`src/rtl/umi2apb_pkg.sv`:
```
// Shared constants and types for the UMI-to-APB bridge family.
// Opcodes, error codes, FSM state enum and cmd field offsets.
package umi2apb_pkg;
  localparam logic [4:0] REQ_READ   = 5'h01;
  localparam logic [4:0] REQ_WRITE  = 5'h03;
  localparam logic [4:0] REQ_POSTED = 5'h05;
  localparam logic [4:0] RESP_READ  = 5'h02;
  localparam logic [4:0] RESP_WRITE = 5'h04;

  localparam logic [1:0] ERR_OK  = 2'b00;
  localparam logic [1:0] ERR_DEV = 2'b10;
  localparam logic [1:0] ERR_NET = 2'b11;

  localparam int OPC_LSB  = 0;
  localparam int SIZE_LSB = 5;
  localparam int LEN_LSB  = 8;
  localparam int QOS_LSB  = 16;
  localparam int PROT_LSB = 20;
  localparam int CPY_MSB  = 21;
  localparam int ERR_LSB  = 24;

  typedef enum logic [1:0] {
    IDLE,
    SETUP,
    ACCESS,
    RESP
  } state_t;
endpackage

```
`src/rtl/umi2apb_decode.sv`:
```
// UMI cmd decode: opcode class, LEN, slave index and legality.
// Ports: cmd[15:0], dsthi (dstaddr above APB region) -> len, sel, is_read, is_posted, legal.
module umi2apb_decode
  import umi2apb_pkg::*;
#(
  parameter int RAW  = 32,
  parameter int AW   = 64,
  parameter int DW   = 256,
  parameter int RW   = 32,
  parameter int NSLV = 4,
  parameter int SW   = (NSLV > 1) ? $clog2(NSLV) : 1
) (
  input  logic [15:0]     cmd,
  input  logic [AW-RAW-1:0] dsthi,
  output logic [7:0]      len,
  output logic [SW-1:0]   sel,
  output logic            is_read,
  output logic            is_posted,
  output logic            legal
);
  localparam int HW = AW - RAW;
  localparam int NW = DW / RW;
  localparam logic [2:0] SZ = 3'($clog2(RW / 8));

  logic [4:0]    opc;
  logic [2:0]    size;
  logic          is_write;
  logic [HW-1:0] upper;

  assign opc       = cmd[OPC_LSB +: 5];
  assign size      = cmd[SIZE_LSB +: 3];
  assign len       = cmd[LEN_LSB +: 8];
  assign is_read   = opc == REQ_READ;
  assign is_write  = opc == REQ_WRITE;
  assign is_posted = opc == REQ_POSTED;

  assign sel   = SW'(dsthi & HW'(NSLV - 1));
  assign upper = dsthi >> $clog2(NSLV);

  assign legal = (is_read | is_write | is_posted)
               && (size == SZ)
               && (32'(len) < NW)
               && (upper == '0);
endmodule

```
`src/rtl/umi2apb_multi.sv`:
```
// UMI device port to NSLV APB requesters; multi-beat split, packed read response.
// Ports: udev_req_*/udev_resp_* UMI side, apb_* shared APB bus with per-slave psel/pready/prdata.
// Option: define UMI2APB_TIMEOUT_EN to abort stuck ACCESS after 0xFFFF cycles with NETERR.
module umi2apb_multi
  import umi2apb_pkg::*;
#(
  parameter int RAW  = 32,
  parameter int AW   = 64,
  parameter int CW   = 32,
  parameter int DW   = 256,
  parameter int RW   = 32,
  parameter int NSLV = 4
) (
  input  logic               clk,
  input  logic               nreset,
  input  logic               udev_req_valid,
  output logic               udev_req_ready,
  input  logic [CW-1:0]      udev_req_cmd,
  input  logic [AW-1:0]      udev_req_dstaddr,
  input  logic [AW-1:0]      udev_req_srcaddr,
  input  logic [DW-1:0]      udev_req_data,
  output logic               udev_resp_valid,
  input  logic               udev_resp_ready,
  output logic [CW-1:0]      udev_resp_cmd,
  output logic [AW-1:0]      udev_resp_dstaddr,
  output logic [AW-1:0]      udev_resp_srcaddr,
  output logic [DW-1:0]      udev_resp_data,
  output logic [RAW-1:0]     apb_paddr,
  output logic [2:0]         apb_pprot,
  output logic [NSLV-1:0]    apb_psel,
  output logic               apb_penable,
  output logic               apb_pwrite,
  output logic [RW-1:0]      apb_pwdata,
  output logic [RW/8-1:0]    apb_pstrb,
  input  logic [NSLV-1:0]    apb_pready,
  input  logic [NSLV-1:0]    apb_pslverr,
  input  logic [NSLV*RW-1:0] apb_prdata
);
  localparam int SW = (NSLV > 1) ? $clog2(NSLV) : 1;

  state_t          state, state_nx;
  logic [CPY_MSB:0] cmd_q;
  logic [AW-1:0]   dst_q, src_q;
  logic [DW-1:0]   wdat_q, rdat_q;
  logic [7:0]      beat_q;
  logic [1:0]      err_q;
  logic            gap_q;

  logic [15:0]       d_cmd;
  logic [AW-RAW-1:0] d_hi;
  logic [7:0]        d_len;
  logic [SW-1:0]     d_sel;
  logic              d_rd, d_po, d_legal;
  logic              accept, done, last, abort, active;
  logic              pready_s, pslverr_s;
  logic [RW-1:0]     prdata_s;

  // Decode the live request while idle, the latched one afterwards.
  assign d_cmd = (state == IDLE) ? udev_req_cmd[15:0] : cmd_q[15:0];
  assign d_hi  = (state == IDLE) ? udev_req_dstaddr[AW-1:RAW]
                                 : dst_q[AW-1:RAW];

  umi2apb_decode #(
    .RAW(RAW), .AW(AW), .DW(DW), .RW(RW), .NSLV(NSLV), .SW(SW)
  ) u_dec (
    .cmd(d_cmd), .dsthi(d_hi), .len(d_len), .sel(d_sel),
    .is_read(d_rd), .is_posted(d_po), .legal(d_legal)
  );

  assign pready_s  = apb_pready[d_sel];
  assign pslverr_s = apb_pslverr[d_sel];
  assign prdata_s  = apb_prdata[d_sel*RW +: RW];

  assign accept = udev_req_valid & udev_req_ready;
  assign done   = (state == ACCESS) & pready_s;
  assign last   = beat_q == d_len;

`ifdef UMI2APB_TIMEOUT_EN
  logic [15:0] tmo_q;
  always_ff @(posedge clk or negedge nreset)
    if (!nreset) tmo_q <= '0;
    else if (state != ACCESS || pready_s) tmo_q <= '0;
    else tmo_q <= tmo_q + 16'd1;
  assign abort = (state == ACCESS) & ~pready_s & (tmo_q == 16'hFFFF);
`else
  assign abort = 1'b0;
`endif

  always_ff @(posedge clk or negedge nreset)
    if (!nreset) state <= IDLE;
    else state <= state_nx;

  always_comb begin
    state_nx = state;
    unique case (state)
      IDLE:
        if (accept)
          state_nx = d_legal ? SETUP : (d_po ? IDLE : RESP);
      SETUP:
        if (!gap_q) state_nx = ACCESS;
      ACCESS:
        if (abort || (done && last)) state_nx = d_po ? IDLE : RESP;
        else if (done) state_nx = SETUP;
      RESP:
        if (udev_resp_ready) state_nx = IDLE;
      default: state_nx = IDLE;
    endcase
  end

  always_ff @(posedge clk or negedge nreset)
    if (!nreset) begin
      cmd_q  <= '0;
      dst_q  <= '0;
      src_q  <= '0;
      wdat_q <= '0;
      rdat_q <= '0;
      beat_q <= '0;
      err_q  <= ERR_OK;
      gap_q  <= 1'b0;
    end else begin
      gap_q <= done & ~last;
      if (accept) begin
        cmd_q  <= udev_req_cmd[CPY_MSB:0];
        dst_q  <= udev_req_dstaddr;
        src_q  <= udev_req_srcaddr;
        wdat_q <= udev_req_data;
        rdat_q <= '0;
        beat_q <= '0;
        err_q  <= d_legal ? ERR_OK : ERR_DEV;
      end else if (done) begin
        if (d_rd) rdat_q[beat_q*RW +: RW] <= prdata_s;
        if (pslverr_s) err_q <= err_q | ERR_DEV;
        beat_q <= beat_q + 8'd1;
      end else if (abort) begin
        err_q <= ERR_NET;
      end
    end

  // A one-cycle gap after each beat keeps psel low between beats.
  assign active = ((state == SETUP) & ~gap_q) | (state == ACCESS);

  always_comb begin
    udev_req_ready    = state == IDLE;
    udev_resp_valid   = state == RESP;
    udev_resp_cmd     = '0;
    udev_resp_dstaddr = '0;
    udev_resp_srcaddr = '0;
    udev_resp_data    = '0;
    if (state == RESP) begin
      udev_resp_cmd[CPY_MSB:SIZE_LSB] = cmd_q[CPY_MSB:SIZE_LSB];
      udev_resp_cmd[OPC_LSB +: 5]     = d_rd ? RESP_READ : RESP_WRITE;
      udev_resp_cmd[ERR_LSB +: 2]     = err_q;
      udev_resp_dstaddr = src_q;
      udev_resp_srcaddr = dst_q;
      udev_resp_data    = rdat_q;
    end
  end

  always_comb begin
    apb_pprot   = 3'b000;
    apb_psel    = '0;
    apb_penable = 1'b0;
    apb_pwrite  = 1'b0;
    apb_paddr   = '0;
    apb_pwdata  = '0;
    apb_pstrb   = '0;
    if (active) begin
      apb_psel    = NSLV'(1) << d_sel;
      apb_penable = state == ACCESS;
      apb_pwrite  = ~d_rd;
      apb_paddr   = dst_q[RAW-1:0] + RAW'(beat_q * (RW / 8));
      apb_pwdata  = wdat_q[beat_q*RW +: RW];
      apb_pstrb   = '1;
    end
  end
endmodule

```
`config.mk`:
```
export PLATFORM = asap7
export DESIGN_NAME = umi2apb_multi
export DESIGN_NICKNAME = d
export VERILOG_FILES = /design/src/rtl/umi2apb_pkg.sv /design/src/rtl/umi2apb_decode.sv /design/src/rtl/umi2apb_multi.sv
export SDC_FILE = /design/constraint.sdc
export NUM_CORES = 2
export LEC_CHECK = 0
export BUFFER_PORTS_ARGS = -buffer_cell BUFx2_ASAP7_75t_R
export CORE_AREA = 1 1 35.2 35.4
export CORNER = TC
export CTS_BUF_LIST = BUFx8_ASAP7_75t_R BUFx16f_ASAP7_75t_R
export CTS_CLUSTER_DIAMETER = 30
export DETAILED_ROUTE_END_ITERATION = 10
export DIE_AREA = 0 0 36.2 36.4
export PLACE_DENSITY = 0.76
export SETUP_SLACK_MARGIN = 30.0
export SLEW_MARGIN = 40
export SYNTH_ARGS = -nofsm -noshare
export SYNTH_HDL_FRONTEND = slang
export SYNTH_HIERARCHICAL = 1
export SYNTH_MINIMUM_KEEP_SIZE = 0
export SYNTH_SLANG_ARGS = --single-unit
```
`constraint.sdc`:
```
# times in ps, capacitances in fF
create_clock -name clk -period 1270 [get_ports clk]
set_input_delay 0 -clock clk [delete_from_list [all_inputs] [get_ports clk]]
set_output_delay 0 -clock clk [all_outputs]
set_load 2 [all_outputs]
```
== After elaboration in Yosys (flattened, before gate mapping) ==
Cells that the tools add are included.

* Register bits: 675
* Input port bits: 556
* Output and inout port bits: 495
* Logic and storage cells: 90

* Add/sub/neg operators: 3
* Order comparisons: 2
* Eq/ne operators: 12
* Shifts and indexed selects: 5
* Multiplexer cells: 36
* Bitwise gates (word level): 10
* Reductions and logical operators: 12

{| class="wikitable"
|+ Operators by type and width
! cell !! count
|-
| $mux W256 || 4
|-
| $bwmux W256 || 1
|-
| $shift A32 B34 Y256 const A || 1
|-
| $shiftx A256 B14 Y32 || 1
|-
| $shiftx A32 B34 Y256 || 1
|-
| $mux W64 || 2
|-
| $shiftx A128 B8 Y32 || 1
|-
| $mux W32 || 3
|-
| $neg A13 Y34 || 1
|-
| $add A32 B10 Y32 || 1
|-
| $logic_not A32 Y1 || 1
|-
| $mux W2 || 12
|-
| $mux W22 || 1
|-
| $mux W16 || 1
|-
| $mux W8 || 2
|-
| $add A8 B1 Y8 const B || 1
|-
| $eq A8 B8 Y1 || 1
|-
| $lt A8 B4 Y1 const B || 1
|-
| $mux W4 || 2
|-
| $pmux W2 S4 || 1
|-
| $reduce_bool A2 Y1 || 3
|-
| $eq A5 B1 Y1 const B || 1
|-
| $eq A5 B2 Y1 const B || 1
|-
| $eq A5 B3 Y1 const B || 1
|-
| other kinds (18) || 35
|}

== Depth between registers and ports, before layout ==
* Depth after elaboration: 11
* Depth in mapped cells: 15

== Hierarchy ==
The synthesis kept the hierarchy.

{| class="wikitable"
|+ By module, submodules not included
! module !! times used !! cells each !! area an instance (µm²) !! seq. area each (µm²)
|-
| umi2apb_multi || 1 || 4034 || 538.031 || 255.500
|-
| umi2apb_decode || 1 || 31 || 2.639 || 0.000
|}

== Least setup slack after synthesis ==
No wires, ideal clock.

* Path kind: reg2reg
* From: register state[0]
* To: register rdat_q[223]
* Arrival time: 461.9 ps
* Required time: 1261.5 ps
* Slack: 799.6 ps
* Cell stages (with the launch flop): 15
* Buffers on the path: 3
* Path through: DFFASRHQNx1 BUFx2 AND2x2 BUFx2 NOR2x1 AO21x1 OR3x1 OR3x1 INVx1 INVx1 OR4x1 OR5x1 BUFx2 AND3x1 AO21x1

* Elaborated cells between the ends (all ways): 18
* Those cells by class: 2 x eq/ne; 2 x shift; 8 x mux; 2 x bitwise; 4 x reduce/logical

{| class="wikitable"
|+ RTL lines
! item !! RTL line !! text
|-
| start, declared || umi2apb_multi.sv:41 || <nowiki>state_t state, state_nx;</nowiki>
|-
| start signal, assigned || umi2apb_multi.sv:91 || <nowiki>else state <= state_nx;</nowiki>
|-
| $logic_not A2 Y1 || umi2apb_multi.sv:59 || <nowiki>assign d_cmd = (state == IDLE) ? udev_req_cmd[15:0] : cmd_q[15:0];</nowiki>
|-
| $mux W16 || umi2apb_multi.sv:59 ||
|-
| via d_cmd[4] || umi2apb_multi.sv:49 || <nowiki>logic [15:0] d_cmd;</nowiki>
|-
| $eq A5 B1 Y1 || umi2apb_decode.sv:33 || <nowiki>assign is_read = opc == REQ_READ;</nowiki>
|-
| via d_rd || umi2apb_multi.sv:53 || <nowiki>logic d_rd, d_po, d_legal;</nowiki>
|-
| $reduce_bool A2 Y1 (no source line) || n/a ||
|-
| $reduce_and A2 Y1 (no source line) || n/a ||
|-
| end signal, assigned by index || umi2apb_multi.sv:131 || <nowiki>if (d_rd) rdat_q[beat_q*RW +: RW] <= prdata_s;</nowiki>
|-
| end, declared || umi2apb_multi.sv:44 || <nowiki>logic [DW-1:0] wdat_q, rdat_q;</nowiki>
|}

The timed path passes the listed nets, and every way through them passes these cells. The select of a mux whose other input is x is not followed.
A chain may end at the register's enable or synchronous reset.

== Worst setup path after layout ==
* From: register state[0]
* To: register rdat_q[14]

* Word-level cells in the longest chain between the ends: 8
* Elaborated cells between the ends (all ways): 18
* Those cells by class: 2 x eq/ne; 2 x shift; 8 x mux; 2 x bitwise; 4 x reduce/logical

{| class="wikitable"
|+ RTL lines
! item !! RTL line !! text
|-
| $logic_not A2 Y1 (*) || umi2apb_multi.sv:60 || <nowiki>assign d_hi = (state == IDLE) ? udev_req_dstaddr[AW-1:RAW]</nowiki>
|-
| $mux W32 (*) || umi2apb_multi.sv:60 ||
|-
| via d_hi[1] || umi2apb_multi.sv:50 || <nowiki>logic [AW-RAW-1:0] d_hi;</nowiki>
|-
| $shiftx A128 B8 Y32 || umi2apb_multi.sv:72 || <nowiki>assign prdata_s = apb_prdata[d_sel*RW +: RW];</nowiki>
|-
| $shiftx A32 B34 Y256 || umi2apb_multi.sv:131 ||
|-
| $bwmux W256 || umi2apb_multi.sv:131 ||
|-
| $mux W256 || umi2apb_multi.sv:131 ||
|-
| $mux W256 || umi2apb_multi.sv:130 || <nowiki>end else if (done) begin</nowiki>
|-
| $mux W256 || umi2apb_multi.sv:122 || <nowiki>if (accept) begin</nowiki>
|}

The timed path passes the listed nets; every way through them passes the cells marked *. The select of a mux whose other input is x is not followed.

==> metrics.yaml <==
run_status:
  status: "complete, no violations"
floorplanning:
  dieArea_sq_um: 1318
  coreArea_sq_um: 1170
  num_rows: 127
  initial_utilization: 0.4620
  die_w_um: 36.20
  io_pins: 1051
  die_h_um: 36.40
finish:
  syn2layout_area_growth_pct: 55.28
  antenna_cells: 0
  multi_input_comb_area_sq_um: 239.9
  final_area_sq_um: 839.6
  regArea_sq_um: 255.5
  final_cells: 8294
  nFillCells: 4076
  layout-drive-gt1-share: 0.5317
  nNetsFinal: 8506
sta:
  maxSlewViolCount: 0
  max_freq_mhz: 1426
  hold_violations: 0
  period_minus_slack_ps: 701.1
  setup_tns_ps: 0
  fin_skew_ps: 13.00
  fin_crit_sh: 0.5520
  rsz0062_at_grt: "false"
  finalSetupViolations: 0
  relSlewSlack: 0.3796
  worst_pin_slew_ps: 198.5
  hold_ws_ps: 1.999
clock_network:
  postCtsHoldBufs: 1177
  numCtsBuffers: 38
  htreeDepth: 2
  root_buffer: "BUFx8"
  clk_latency_ps: 104
  cts_setup_buffers: 0
  numClockSinks: 674
  cts_tree: "done"
  clk_pin_slew_ps: 27
  cts_buffer_depth: 3
critical_path:
  path_cells: "AND2x2 -> NOR2x1 -> AO21x2 -> INVx2 -> AO211x2 -> AND4x1 -> AND5x1 -> BUFx6f -> BUFx6f -> AO21x1 -> BUFx2"
  critPathKind: "reg2reg"
  critPathRequiredTime_ps: 1347
  start_kind: "flip-flop"
  r2r_cells: 11
  arrival_ps: 778
  crit_path_max_incr_delay_ps: 91
  path_max_fanout: 39
  worst_path_max_delay_cell: "DFFASRHQNx1"
  r2r_setup_slack_ps: 569
  endpoint_kind: "flip-flop"
  cp_common_cell: "BUFx6f"
synth:
  netlist_area_sq_um: 540.7
  synth-async-reset-ratio: 1.000
  yosysTopAreaCellShare: 0.4726
  ys.flop_type: "DFFASRHQNx1"
  synth_top_area_cell: "DFFASRHQNx1"
  yosysWarnings: 33
  yosysSeqAreaShare: 0.4726
  synthCells: 4065
  synth_seq_cells: 674
  synth_area_leaders: "DFFASRHQNx1 47%, AO21x1 12%, NOR2x1 8.9%"
  synthDistinctLibCells: 40
  avgSynthCellArea_sq_um: 0.1330
global_routing:
  grt_start_max_net_pins: 157
  groute.usage.overall: 0.1660
  grt_pass1_wl_um: 27100
  grt_pass1_vias: 45590
  grt_overflow: 0
drt:
  vias_per_cell: 7.533
  m3_length_um: 11530
  routed-wl-m4_um: 4893
  top_layer: "M7"
  wl_um: 24820
  drt_iter0_drc: 2226
  drt_first_pass_iters: 5
  drc_errors: 0
  wl_per_cell_um: 2.993
  vias: 62480
  drtAntennaViolNets: 0
  wl_m2_um: 5912
power:
  fin_total_pwr_uw: 3790
  leakagePower_uw: 0.6948
  powerDensity_nw_per_um2: 4515
  peakVddDrop_uv: 2114
run:
  maxCapViolCount: 0
placement:
  placed_cells_incl_taps: 5811
  hpwlAfterDp_um: 12360
  place_area_sq_um: 639.6
  globalplace.congestion: 0.6031
  io_buffers: 1025
worst_hold_path:
  whs_path_depth: 7
  min_path_type: "in2reg"
==> final cells by class <==
cell class              count  area share
clock buffers              48     0.01591
clock inverters            19    0.002414
inverters                 442     0.02317
multi-input cells        2599      0.2857
flip-flops and latches    674      0.3043
well taps                 318     0.01104
tie cells                 689     0.03590
repair buffers           3505      0.3215
==> cell usage after synthesis (all sizes together), types with 2 or more instances <==
library cell,n
AND2,423
INV,442
XNOR2,9
OA21,42
OR2,44
NOR2,548
AOI21,10
AND4,8
OR3,29
AND3,283
OR4,19
AO21,735
OA22,3
OR5,13
AO221,31
OAI21,45
MAJ,6
XOR2,17
DFFASRHQN,674
AO211,2
NAND2,178
BUF,348
OA211,112
AND5,3
AOI211,3
AO32,31
==> sequential cells by signal, indices dropped and copies added (netlist names) <==
name / flops
rdat_q: 256
state: 2
dst_q: 64
beat_q: 8
err_q: 1
gap_q: 1
src_q: 64
cmd_q: 22
wdat_q: 256
==> layer usage <==
layer  vias up  GRT usage
M7           -          0
M6           8   0.001033
M5          92    0.05160
M4        1804    0.07349
M3        9098     0.3343
M2       31290     0.3574
M1       20190          -
==> final timing paths <==
check,endpoint,startpoint
max,rdat_q[14],state[0]
min,wdat_q[74],udev_req_data[74]
max reg2reg,rdat_q[14],state[0]
min reg2reg,rdat_q[181],rdat_q[181]
max in group asynchronous,dst_q[16],nreset
min in group asynchronous,wdat_q[84],nreset
==> worst max-delay path: cells and delay by family, from the launching register on <==
kind                   cells  cell delay, ps
buffers and inverters      4             163
AOI/OAI and AO/OA          3             140
DFF                        1              91
and+or+nand+nor            4             257
==> power breakdown <==
part | total [uW] | internal, uW | leakage (uW) | switching [uW]
Clock | 470 | 228 | 0.0226 | 242
Sequential | 1060 | 832 | 0.107 | 233
Combinational | 2260 | 1070 | 0.565 | 1180
==> metrics by stage <==
| stage | setup slack [ps] | utilization |
|---|---|---|
| 2_1_floorplan | 799.6 | - |
| 3_3_place_gp | 446.5 | 0.5417 |
| 3_5_place_dp | 576.2 | 0.5465 |
| 4_1_cts | 566.8 | 0.6331 |
| 5_1_grt | 554.0 | 0.7174 |
| 6_report | 568.9 | 0.7174 |
==> logic make-up after synthesis <==
logic type | Yosys count | share of synthesized area
fa+ha+maj | 7 | 0.001834
other cells | 2 | 0.0001618
flops | 674 | 0.4726
buf+inv | 790 | 0.08368
xor+xnor | 26 | 0.007712
compound gates | 1017 | 0.1816
simple gates | 1549 | 0.2525
==> cells in the final DEF (no fill, tap or decap), drive strengths merged, types with 3 or more instances in the layout <==
| cell | count |
|---|---|
| AND2 | 423 |
| AND3 | 283 |
| AND4 | 8 |
| AND5 | 3 |
| AO21 | 735 |
| AO221 | 31 |
| AO32 | 31 |
| AOI21 | 10 |
| AOI211 | 3 |
| BUF | 3553 |
| DFFASRHQN | 674 |
| INV | 459 |
| MAJ | 6 |
| NAND2 | 178 |
| NOR2 | 548 |
| OA21 | 42 |
| OA211 | 112 |
| OA22 | 3 |
| OAI21 | 45 |
| OR2 | 44 |
| OR3 | 29 |
| OR4 | 19 |
| OR5 | 13 |
| TIEHI | 674 |
| TIELO | 15 |
| XNOR2 | 9 |
| XOR2 | 17 |
Power figures use the tool's default switching activity.
